`config.mk`:
```
export PLATFORM = ihp-sg13g2
export DESIGN_NAME = mips_lsu
export DESIGN_NICKNAME = d
export VERILOG_FILES = /design/src/rtl/mips_lsu.sv
export SDC_FILE = /design/constraint.sdc
export NUM_CORES = 1
export LEC_CHECK = 0
export ABC_CLOCK_PERIOD_IN_PS = 1800
export BUFFER_PORTS_ARGS = -buffer_cell sg13g2_buf_2
export CAP_MARGIN = 40
export CORE_MARGIN = 20
export CORE_UTILIZATION = 51
export CTS_CLUSTER_DIAMETER = 60
export DETAILED_ROUTE_END_ITERATION = 6
export PLACE_DENSITY = 0.94
export SYNTH_ARGS = -nofsm -noshare
export SYNTH_HDL_FRONTEND = slang
export SYNTH_SLANG_ARGS = --single-unit
export TNS_END_PERCENT = 50
```
`constraint.sdc`:
```
create_clock -name CLK -period 1.8 [get_ports CLK]
set_input_delay 0.27 -clock CLK [delete_from_list [all_inputs] [get_ports CLK]]
set_output_delay 0.27 -clock CLK [all_outputs]
set_load 0.02 [all_outputs]
```
`src/rtl/mips_lsu.sv`:
```
// rtl/mips_lsu.sv - tinymips LW/SW load/store unit
// Decodes LW/SW, forms the effective address, runs the memory handshake and returns load write-back.
module mips_lsu #(
  parameter int MAX_WAIT = 255
) (
  input  logic        CLK,
  input  logic        RST,
  input  logic        instr_valid,
  input  logic [31:0] instr,
  output logic        instr_ready,
  input  logic [31:0] rs_data,
  input  logic [31:0] rt_data,
  output logic        mem_req,
  output logic        mem_we,
  output logic [31:0] mem_addr,
  output logic [31:0] mem_wdata,
  input  logic        mem_ack,
  input  logic [31:0] mem_rdata,
  output logic        wb_valid,
  output logic [4:0]  wb_addr,
  output logic [31:0] wb_data,
  output logic        err,
  output logic [1:0]  err_code
);

  localparam logic [5:0] OP_LW    = 6'h23;
  localparam logic [5:0] OP_SW    = 6'h2B;
  localparam logic [7:0] CNT_LAST = 8'(MAX_WAIT - 1);

  typedef enum logic [1:0] {IDLE, REQ, WB} state_t;

  state_t      state, state_nxt;
  logic [7:0]  wait_cnt;
  logic        accept;
  logic [5:0]  opcode;
  logic [31:0] eff_addr;
  logic        op_ok;
  logic        aligned;
  logic        timeout;
  logic        unused_rs_field;

  assign unused_rs_field = ^instr[25:21];

  assign accept   = (state == IDLE) && instr_valid;
  assign opcode   = instr[31:26];
  assign eff_addr = rs_data + {{16{instr[15]}}, instr[15:0]};
  assign op_ok    = (opcode == OP_LW) || (opcode == OP_SW);
  assign aligned  = (eff_addr[1:0] == 2'b00);
  // An ack in the last allowed cycle takes priority over the timeout.
  assign timeout  = (state == REQ) && !mem_ack && (wait_cnt == CNT_LAST);

  always_ff @(posedge CLK or negedge RST) begin
    if (!RST) begin
      state <= IDLE;
    end else begin
      state <= state_nxt;
    end
  end

  always_comb begin
    state_nxt = state;
    case (state)
      IDLE: begin
        if (accept && op_ok && aligned) begin
          state_nxt = REQ;
        end
      end
      REQ: begin
        if (mem_ack) begin
          state_nxt = mem_we ? IDLE : WB;
        end else if (timeout) begin
          state_nxt = IDLE;
        end
      end
      WB:      state_nxt = IDLE;
      default: state_nxt = IDLE;
    endcase
  end

  always_comb begin
    instr_ready = (state == IDLE);
    mem_req     = (state == REQ);
  end

  always_ff @(posedge CLK or negedge RST) begin
    if (!RST) begin
      mem_we    <= 1'b0;
      mem_addr  <= 32'h0;
      mem_wdata <= 32'h0;
      wb_valid  <= 1'b0;
      wb_addr   <= 5'h0;
      wb_data   <= 32'h0;
      err       <= 1'b0;
      err_code  <= 2'b00;
      wait_cnt  <= 8'h0;
    end else begin
      err      <= 1'b0;
      wb_valid <= 1'b0;
      if (accept) begin
        mem_we    <= (opcode == OP_SW);
        mem_addr  <= eff_addr;
        mem_wdata <= rt_data;
        wb_addr   <= instr[20:16];
        wait_cnt  <= 8'h0;
        if (!op_ok) begin
          err      <= 1'b1;
          err_code <= 2'b01;
        end else if (!aligned) begin
          err      <= 1'b1;
          err_code <= 2'b10;
        end
      end else if (state == REQ) begin
        if (mem_ack) begin
          if (!mem_we) begin
            wb_data  <= mem_rdata;
            // Register 0 is hardwired; WB is still visited but no write strobe.
            wb_valid <= (wb_addr != 5'h0);
          end
        end else begin
          wait_cnt <= wait_cnt + 8'h1;
          if (timeout) begin
            err      <= 1'b1;
            err_code <= 2'b11;
          end
        end
      end
    end
  end

endmodule
```
# After elaboration in Yosys (flattened, before gate mapping)
# Index checks and enable logic that the tools add are counted.
dict set report word_totals {
  input_bits 132
  mem_bits_ro 0
  mem_bits_rw 0
  latchBits 0
  out_inout_bits 108
  mem_count 0
  ff_bits 116
}
dict set report classes {
  magnitude_cmp 0
  add_sub_neg 2
  bitwise_logic 2
  n_mul 0
  muxes 24
  eq_ne 8
  n_shift 0
  div_mod_pow 0
  reduce_logical 16
}
# operator n
set op_table {}
lappend op_table {{32-bit adder} 1}
lappend op_table {{8-bit two-way mux} 3}
lappend op_table {{2-bit two-way mux} 10}
lappend op_table {{6-bit equality test, second input constant} 2}
lappend op_table {{1-bit two-way mux} 10}
lappend op_table {{8-bit by 1-bit adder with 8-bit output, second input constant} 1}
lappend op_table {{8-bit equality test, second input constant} 1}
lappend op_table {{4-bit AND reduction} 2}
lappend op_table {{1-bit logical AND} 5}
lappend op_table {{5-bit nonzero test} 1}
lappend op_table {{2-bit logical NOT} 2}
lappend op_table {{2-bit by 1-bit != test with 1-bit output, second input constant} 2}
lappend op_table {{2-bit one-hot mux with 2 select lines} 1}
lappend op_table {{2-bit AND reduction} 2}
lappend op_table {{2-bit nonzero test} 2}
lappend op_table {{3-bit by 1-bit != test with 1-bit output, second input constant} 1}
lappend op_table {{3-bit != test, second input constant} 1}
lappend op_table {{2-bit by 1-bit equality test with 1-bit output, second input constant} 1}
lappend op_table {{1-bit inverter} 2}
lappend op_table {{1-bit logical NOT} 1}
lappend op_table {{1-bit logical OR} 1}

# Depth between registers and ports, before layout
# Gate-level depths: netlist of run 1.
dict set report logic_depth {
  word_depth 7
  mapped_depth 11
  ltp_nobuf 9
}

# Least setup slack after synthesis of run 1
# OpenSTA, ideal clock, no wires.
dict set report synth_path {
  kind {input to register}
  from {input port rs_data[0]}
  to {register mem_addr[18]}
  path_buffers 2
  arrival_ns 1.572
  required_ns 1.678
  setup_ns 0.122
  path_stages 11
  path_slack_ns 0.106
  path_cell_list {nand3_1 > a221oi_1 > a221oi_1 > buf_4 > nor2_1 > nor3_1 > o21ai_1 > buf_2 > mux2_1 > xnor2_1 > mux2_1}
}
dict set report synth_between {
  elab_chain_cells 1
}
# item line_no
set synth_rtl {}
lappend synth_rtl {{start: declaration} 11} ;# input logic [31:0] rs_data,
lappend synth_rtl {{32-bit adder} 46} ;# assign eff_addr = rs_data + {{16{instr[15]}}, instr[15:0]};
lappend synth_rtl {{end signal: assignment} 101} ;# mem_addr <= eff_addr;
lappend synth_rtl {{end: declaration} 15} ;# output logic [31:0] mem_addr,
# No other way between the ends.
# A chain may end at the register's enable or synchronous reset.

# Worst setup path in the final report of run 1
dict set report layout_path {
  from {input port rs_data[2]}
  to {register mem_addr[29]}
}
# Same word-level chain as after synthesis.

==> results.py, run 1 <==
metrics = {
    "place": {
        "placed_cells": 884,
        "dpl_worst_slack_ns": -0.137,
        "hpwl_mm": 22.6,
        "place.gp.congestion": 0.532,
        "port-buffer-count": 234,
    },
    "drt": {
        "drtIter0Drc": 363,
        "wl_per_cell_um": 32.6,
        "via_per_inst": 6.14,
        "ant_nets": 0,
        "drc": 0,
        "drt_first_pass_iters": 5,
        "wl_mm": 30.8,
        "vias": 5807,
    },
    "clock_tree": {
        "clock_latency_ns": 0.36,
        "clkTransAtPathRegs_ns": 0.02,
        "root_buffer": "buf_8",
        "cts.repair.resized": 0,
        "cts_tree": "built",
        "cts_buffers": 49,
        "clkSinkCount": 116,
        "postCtsHoldBufs": 0,
        "htree_num_levels": 5,
        "clk_path_buf_depth": 3,
        "cts_setup_buffers": 0,
    },
    "setup_path": {
        "required_ns": 2.03,
        "startpoint": "rs_data[2]",
        "r2r-start": "state[0]",
        "endpoint_kind": "flop",
        "reg2reg_depth": 5,
        "endpoint": "mem_addr[29]",
        "worstReg2RegEnd": "wb_data[8]",
        "r2r_slack_ns": 0.33,
        "crit_type": "input pin to flop",
        "critPathMaxFanout": 5,
        "crit_path_start_kind": "input pin",
        "arrival_ns": 1.83,
    },
    "die": {
        "die_h_um": 186,
        "die_area_sq_mm": 0.0344,
        "start_util": 0.533,
        "pin_count": 240,
        "die_x_um": 186,
        "nWellTaps": 0,
        "core_area_sq_mm": 0.0203,
        "rows": 37,
    },
    "run_status": {
        "violations": "max-fanout violations",
        "status": "complete, but fails checks",
    },
    "finish": {
        "syn2layout_area_growth_pct": 39.1,
        "final_common_cell": "buf_2",
        "drive_gt1_frac": 0.308,
        "final_cell_mix": "buf_2 (239), dfrbpq_1 (116), buf_1 (95), mux2_1 (82), nand2_1 (61)",
        "nNetsFinal": 1067,
        "fillerInstances": 800,
        "antenna_cells": 0,
        "stdcell_count": 945,
        "final_util": 0.741,
    },
    "timing": {
        "hold_violations": 0,
        "drv_slew": 0,
        "drv_fanout": 1,
        "hold-worst-slack_ns": 0.102,
        "fin_crit_sh": 0.892,
        "fin_skew_ns": 0.00910,
        "worst_slew_pin_slew_ns": 0.417,
        "rsz0062_at_grt": "no",
        "setup_violations": 0,
        "layout_min_cycle_time_ns": 1.61,
        "setup_ws_ns": 0.194,
        "fmax_mhz": 623,
        "slew_headroom": 0.834,
    },
    "global_routing": {
        "gr-total-overflow": 0,
        "grt_pass1_wl_mm": 44.9,
        "grt.busiest_layer": "Metal2",
        "use_metal2": 0.298,
        "track_usage": 0.118,
        "grt_pass1_vias": 5748,
        "antenna_found_initial": 0,
        "use_metal3": 0.181,
        "grt.metal4_usage": 0.00540,
        "grt_start_max_net_pins": 17,
    },
    "pwr": {
        "power_density_mw_per_mm2": 592,
        "report.power.total_mw": 8.90,
        "p_leak_nw": 469,
        "vdd_ir_drop_max_uv": 23200,
    },
    "logic_synthesis": {
        "yosysSeqAreaShare": 0.526,
        "ys_types": 30,
        "syn_area_sq_mm": 0.0108,
        "avgSynthCellArea_sq_um": 18.8,
        "syn_inst": 576,
        "ys_ff_latch": 116,
        "ys_warn_count": 1,
        "synthesis.nets": 708,
    },
    "flow_run": {
        "drv_cap": 0,
    },
    "hold_path": {
        "hp-class": "input pin to flop",
    },
}
==> cells by family (layout without fill, tap and decap cells) <==
| family | count (synthesis) | after routing | share of synthesized area |
|---|---|---|---|
| simple gates | 203 | 203 | 0.164 |
| mux | 82 | 82 | 0.138 |
| compound gates | 75 | 75 | 0.0705 |
| buf+inv | 47 | 416 | 0.0311 |
| xor+xnor | 53 | 53 | 0.0712 |
| flops | 116 | 116 | 0.526 |
==> per-layer routing <==
metal | wire length (um) | up-vias
Metal1 | - | 2832
Metal4 | 1310 | 0
Metal2 | 15700 | 2761
Metal5 | 0 | -
Metal3 | 13900 | 214
==> registers in the layout (all words and copies together) (netlist names) <==
| name | flops |
|---|---|
| wait_cnt | 8 |
| mem_wdata | 32 |
| err_code | 2 |
| mem_addr | 32 |
| wb_data | 32 |
| mem_we | 1 |
| err | 1 |
| wb_valid | 1 |
| wb_addr | 5 |
| state | 2 |
==> worst max-delay path, cell delays in order <==
cell and delay (ns):
buf_2 0.07, a21oi_1 0.09, a221oi_1 0.10, a221oi_1 0.18, buf_2 0.12, buf_1 0.08, nand3b_1 0.10, nand4_1 0.28
nand2_1 0.15, mux2_1 0.20, xor2_1 0.11, o21ai_1 0.09
==> area by class of cell <==
type                            instances  area, sq um  area share
Sequential cell                       116         5680       0.378
Multi-Input combinational cell        413         4790       0.318
Timing Repair Buffer                  335         2880       0.192
Clock buffer                           49         1500       0.100
Inverter                               20          109     0.00724
Clock inverter                         12         65.3     0.00435
==> where the power goes <==
part | internal (mW) | switching [mW]
Sequential | 3.87 | 0.134
Clock | 2.65 | 1.08
Combinational | 0.522 | 0.652
Total | 7.04 | 1.87
==> stage by stage <==
step	TNS [ns]	area (sq um)
after floorplan	0	10800
after global placement	-0.502	13500
after detailed placement	-1.13	13500
after CTS	0	15000
after global routing	0	15000
final	0	15000
==> synthesized netlist by cell type (all sizes together) <==
| master | instances | share of area |
|---|---|---|
| dfrbpq | 116 | 0.53 |
| mux2 | 82 | 0.14 |
| nand2 | 61 | 0.041 |
| nor2 | 36 | 0.025 |
| o21ai | 35 | 0.029 |
| xnor2 | 29 | 0.039 |
| buf | 27 | 0.021 |
| xor2 | 24 | 0.032 |
| inv | 20 | 0.010 |
| a21oi | 18 | 0.016 |
| nor3 | 16 | 0.013 |
| nand3 | 14 | 0.012 |
| and2 | 13 | 0.011 |
| nand2b | 13 | 0.011 |
| nor4 | 12 | 0.012 |
| nand4 | 10 | 0.010 |
| a22oi | 9 | 0.0090 |
| nor2b | 8 | 0.0067 |
| a221oi | 7 | 0.0094 |
| a21o | 6 | 0.0071 |
| and3 | 6 | 0.0071 |
| nand3b | 5 | 0.0059 |
| or2 | 5 | 0.0042 |
| or3 | 2 | 0.0024 |
| and4 | 1 | 0.0013 |
| or4 | 1 | 0.0013 |
==> how the worst min path moves through the flow <==
stage | from | to | slack, ns | cells after the start
CTS | instr[19] | wb_addr[3] | 0.08 | 2
global route | instr[19] | wb_addr[3] | 0.08 | 2
floorplan | wait_cnt[2] | wait_cnt[2] | 0.31 | 2
finish | mem_rdata[24] | wb_data[24] | 0.10 | 2
detailed placement | mem_addr[11] | mem_addr[11] | 0.28 | 2
global placement | mem_addr[6] | mem_addr[6] | 0.27 | 2
Power figures use the tool's default switching activity.
==> inputs of run 2 (changes only) <==
==> constraint.sdc (replaced) <==
create_clock -name CLK -period 1.8 [get_ports CLK]
set_input_delay 0.36 -clock CLK [delete_from_list [all_inputs] [get_ports CLK]]
set_output_delay 0.36 -clock CLK [all_outputs]
set_load 0.02 [all_outputs]
==> results.py, run 2 (synthesis results as in run 1) <==
metrics = {
    "run_status": {
        "status": "complete, but fails checks",
        "violations": "max-fanout violations",
    },
    "timing": {
        "worst_slew_pin_slew_ns": 0.302,
        "fin_skew_ns": 0.00884,
        "hold-worst-slack_ns": 0.187,
        "hold_violations": 0,
        "fin_crit_sh": 0.912,
        "layout_min_cycle_time_ns": 1.64,
        "drv_slew": 0,
        "rsz0062_at_grt": "no",
        "drv_fanout": 1,
        "fmax_mhz": 609,
        "slew_headroom": 0.880,
        "setup_violations": 0,
        "setup_tns_ns": 0,
    },
    "finish": {
        "fillerInstances": 756,
        "syn2layout_area_growth_pct": 42.1,
        "final_util": 0.757,
        "final_cell_mix": "buf_2 (245), buf_1 (132), dfrbpq_1 (116), mux2_1 (82), nand2_1 (61)",
        "nNetsFinal": 1110,
        "top_regs": "mem_addr x32, mem_wdata x32, wb_data x32",
        "stdcell_count": 988,
        "final_common_cell": "buf_2",
        "antenna_cells": 0,
        "stdcell_area_sq_mm": 0.0154,
        "drive_gt1_frac": 0.301,
    },
    "hold_path": {
        "hp-class": "input pin to flop",
    },
    "global_routing": {
        "track_usage": 0.121,
        "gr-total-overflow": 0,
        "grt_pass1_wl_mm": 46.4,
        "grt_pass1_vias": 5992,
        "grt_start_max_net_pins": 17,
        "antenna_found_initial": 0,
    },
    "setup_path": {
        "crit_type": "input pin to flop",
        "path_cells": "buf_2 -> nand3_1 -> a221oi_1 -> a221oi_1 -> nor2_1 -> nor3_1 -> o21ai_1 -> buf_1 -> mux2_1 -> xnor2_1 -> o21ai_1",
        "arrival_ns": 1.88,
        "crit_path_start_kind": "input pin",
        "endpoint_kind": "flop",
        "slowest_delay_ns": 0.19,
        "required_ns": 2.04,
        "crit_slowest_cell": "mux2_1",
        "critPathMaxFanout": 3,
    },
    "place": {
        "postPlaceCellArea_sq_mm": 0.0138,
        "port-buffer-count": 234,
        "hpwl_mm": 23.4,
        "placed_cells": 925,
        "place.gp.congestion": 0.544,
    },
    "drt": {
        "drc": 0,
        "wl_metal2_mm": 16.3,
        "drtIter0Drc": 390,
        "wl_mm": 31.7,
        "wl_per_cell_um": 32.1,
        "via_per_inst": 6.08,
        "dr_wl_metal3_mm": 14.2,
        "metal4_length_mm": 1.15,
        "ant_nets": 0,
        "vias": 6004,
        "drt_first_pass_iters": 4,
    },
    "clock_tree": {
        "clkTransAtPathRegs_ns": 0.02,
        "htree_num_levels": 5,
        "cts_buffers": 49,
        "clkSinkCount": 116,
        "clock_latency_ns": 0.37,
        "clk_path_buf_depth": 3,
        "root_buffer": "buf_8",
        "postCtsHoldBufs": 0,
        "cts_tree": "built",
    },
    "pwr": {
        "p_leak_nw": 457,
        "power_density_mw_per_mm2": 582,
        "vdd_ir_drop_max_uv": 9770,
    },
    "flow_run": {
        "drv_cap": 0,
    },
    "die": {
        "pin_count": 240,
        "start_util": 0.533,
        "die_h_um": 186,
        "core_area_sq_mm": 0.0203,
        "rows": 37,
        "die_x_um": 186,
        "nWellTaps": 0,
        "die_area_sq_mm": 0.0344,
    },
}
[run 2: cell count changes in the layout (fill, tap and decap cells not counted), sizes merged]
| cell | delta |
|---|---|
| buf | +43 |
[run 2: worst paths after layout]
path                                    start            to  slack (ns)  cells past startpoint
max in group asynchronous                 RST  mem_wdata[4]        0.98                      4
worst max register to register       state[1]   wait_cnt[7]        0.42                      8
worst min-delay path            mem_rdata[24]   wb_data[24]        0.19                      2
min in group asynchronous                 RST    wb_data[4]        0.37                      2
worst max-delay path               rs_data[0]  mem_addr[30]        0.16                     11
worst min register to register   mem_addr[16]  mem_addr[16]        0.28                      2
[run 2: per-layer routing]
| metal | part of all wire | vias to the layer above | track usage |
|---|---|---|---|
| Metal1 | - | 2921 | - |
| Metal2 | 0.51 | 2869 | 0.305 |
| Metal3 | 0.45 | 210 | 0.191 |
| Metal4 | 0.036 | 4 | 0.00329 |
| Metal5 | 0.0015 | - | 0 |
[run 2: final cells by class]
| class | instances | area, sq um | share of cell area |
|---|---|---|---|
| inverters | 20 | 109 | 0.00709 |
| flip-flops and latches | 116 | 5680 | 0.370 |
| clock inverters | 12 | 65.3 | 0.00425 |
| multi-input cells | 413 | 4790 | 0.312 |
| clock buffers | 49 | 1500 | 0.0980 |
| repair buffers | 378 | 3200 | 0.209 |
[run 2: timing repair]
action | CTS | global route
setup buffers | 0 | 2
setup endpoints to repair | 0 | 1
gates resized for setup | 0 | 0
[run 2: report_power, final]
group          switching, mW  total [mW]  internal [mW]
combinational          0.676        1.22          0.539
sequential             0.137        4.00           3.87
clock                   1.07        3.71           2.65
[run 2: through the flow]
stage / power [mW] / setup slack [ns]
finish: 8.93 / 0.158
global placement: 5.13 / -0.141
CTS: 8.92 / 0.136
global route: 9.16 / 0.0155
detailed placement: 5.18 / -0.231
floorplan: 4.56 / 0.0155
[run 2: worst max-delay path: cells and delay by family]
family	cells	cell delay (ns)
compound gates	4	0.63
xor+xnor	1	0.12
buf+inv	2	0.23
mux	1	0.19
simple gates	3	0.36
==> inputs of run 3 (changes only) <==
--- a/config.mk
+++ b/config.mk
@@ -5,14 +5,15 @@
 export SDC_FILE = /design/constraint.sdc
 export NUM_CORES = 1
 export LEC_CHECK = 0
-export ABC_CLOCK_PERIOD_IN_PS = 1800
+export ABC_CLOCK_PERIOD_IN_PS = 2100
 export BUFFER_PORTS_ARGS = -buffer_cell sg13g2_buf_2
 export CAP_MARGIN = 40
 export CORE_MARGIN = 20
-export CORE_UTILIZATION = 51
+export CORE_UTILIZATION = 55
 export CTS_CLUSTER_DIAMETER = 60
 export DETAILED_ROUTE_END_ITERATION = 6
-export PLACE_DENSITY = 0.94
+export HOLD_SLACK_MARGIN = 0.06
+export PLACE_DENSITY = 0.95
 export SYNTH_ARGS = -nofsm -noshare
 export SYNTH_HDL_FRONTEND = slang
 export SYNTH_SLANG_ARGS = --single-unit
==> constraint.sdc (replaced) <==
create_clock -name CLK -period 2.1 [get_ports CLK]
set_input_delay 0.42 -clock CLK [delete_from_list [all_inputs] [get_ports CLK]]
set_output_delay 0.42 -clock CLK [all_outputs]
set_load 0.02 [all_outputs]
==> results.py, run 3 (synthesis results as in run 1) <==
metrics = {
    "drt": {
        "drc": 0,
        "vias": 5650,
        "ant_nets": 0,
        "via_per_inst": 6.27,
        "wl_per_cell_um": 33.8,
        "drtIter0Drc": 379,
        "drt_first_pass_iters": 5,
        "wl_mm": 30.5,
    },
    "setup_path": {
        "endpoint_kind": "flop",
        "path_buf_inv": 3,
        "crit_family": "compound AO/OA/AOI/OAI gates",
        "required_ns": 2.34,
        "cp_common_cell": "a221oi_1",
        "slowest_delay_ns": 0.29,
        "crit_type": "input pin to flop",
        "arrival_ns": 2.00,
        "crit_path_start_kind": "input pin",
        "path_cells": "buf_2 -> a21oi_2 -> a221oi_1 -> a221oi_1 -> nor2_1 -> nor3_1 -> o21ai_1 -> buf_8 -> buf_1 -> a221oi_1 -> nand2b_1 -> a21o_1",
        "crit_slowest_cell": "a221oi_1",
        "critPathMaxFanout": 8,
    },
    "clock_tree": {
        "root_buffer": "buf_8",
        "clock_latency_ns": 0.37,
        "cts_tree": "built",
        "clk_path_buf_depth": 3,
        "cts_setup_buffers": 0,
        "htree_num_levels": 5,
        "postCtsHoldBufs": 0,
        "cts.repair.resized": 0,
        "clkSinkCount": 116,
        "cts_buffers": 49,
        "clkTransAtPathRegs_ns": 0.03,
    },
    "timing": {
        "fin_crit_sh": 0.835,
        "hold_violations": 0,
        "drv_fanout": 1,
        "fin_skew_ns": 0.0116,
        "layout_min_cycle_time_ns": 1.75,
        "fmax_mhz": 570,
        "rsz0062_at_grt": "no",
        "setup_violations": 0,
        "slew_headroom": 0.867,
        "drv_slew": 0,
        "setup_ws_ns": 0.347,
        "worst_slew_pin_slew_ns": 0.333,
    },
    "global_routing": {
        "track_usage": 0.125,
        "gr-total-overflow": 0,
        "antenna_found_initial": 0,
        "grt_pass1_wl_mm": 45.1,
        "grt_pass1_vias": 5640,
        "grt_start_max_net_pins": 17,
    },
    "finish": {
        "seqCellArea_sq_mm": 0.00568,
        "antenna_cells": 0,
        "fillerInstances": 669,
        "drive_gt1_frac": 0.320,
        "final_cell_mix": "buf_2 (236), dfrbpq_1 (116), mux2_1 (82), nand2_1 (61), buf_1 (54)",
        "final_common_cell": "buf_2",
        "multiInputGateArea_sq_mm": 0.00479,
        "nNetsFinal": 1023,
        "syn2layout_area_growth_pct": 36.1,
        "top_regs": "mem_addr x32, mem_wdata x32, wb_data x32",
    },
    "die": {
        "core_area_sq_mm": 0.0190,
        "die_h_um": 180,
        "start_util": 0.568,
        "rows": 36,
        "die_x_um": 180,
        "die_area_sq_mm": 0.0325,
        "pin_count": 240,
        "nWellTaps": 0,
    },
    "place": {
        "place.gp.congestion": 0.652,
        "port-buffer-count": 234,
        "hpwl_mm": 22.0,
        "dpl_worst_slack_ns": -0.0260,
    },
    "pwr": {
        "power_density_mw_per_mm2": 519,
        "vdd_ir_drop_max_uv": 6440,
        "p_leak_nw": 418,
        "report.power.total_mw": 7.63,
    },
    "run_status": {
        "status": "complete, but fails checks",
        "violations": "max-fanout violations",
    },
    "hold_path": {
        "hp-class": "input pin to flop",
    },
    "flow_run": {
        "drv_cap": 0,
    },
}
## run 3: path summary, 6_finish.rpt
path,start,endpoint,slack [ns],cells past startpoint
min,instr[16],wb_addr[0],0.24,2
min reg2reg,mem_addr[6],mem_addr[6],0.28,2
max,rs_data[0],mem_addr[26],0.35,12
min in group asynchronous,RST,wb_data[13],0.30,1
max in group asynchronous,RST,wb_addr[2],1.24,3
max reg2reg,state[1],wait_cnt[6],0.48,8
## run 3: routing by layer
| metal | wire [um] | up-vias | global-route usage |
|---|---|---|---|
| Metal5 | 10 | - | 0 |
| Metal4 | 1450 | 4 | 0.00768 |
| Metal3 | 13600 | 194 | 0.195 |
| Metal2 | 15400 | 2720 | 0.310 |
| Metal1 | - | 2732 | - |
## run 3: per-stage QoR
step                      utilization  hold WS (ns)  cells  TNS, ns  area (sq um)
after CTS                       0.774         0.231    901        0         14700
after floorplan                     -         0.309    576        0         10800
final                           0.774         0.244    901        0         14700
after global routing            0.774         0.222    901        0         14700
after detailed placement        0.691         0.276    840  -0.0371         13100
after global placement          0.691         0.271    840        0         13100
## run 3: cell type report
type | instances | area share
timing repair buffer | 291 | 0.174
clock inverter | 12 | 0.00444
multi-input combinational | 413 | 0.326
inverter | 20 | 0.00740
clock buffer | 49 | 0.102
sequential | 116 | 0.386
## run 3: worst reg2reg max path: cells and delay by family, from the launching register on
family / cells / stage delay, ns
simple gates: 7 / 1.17
xor+xnor: 1 / 0.11
flops: 1 / 0.20
## run 3: report_power, final
part / internal (mW) / switching, mW / total, mW
sequential: 3.31 / 0.114 / 3.43
combinational: 0.433 / 0.554 / 0.987
clock: 2.27 / 0.940 / 3.21
total: 6.02 / 1.61 / 7.63
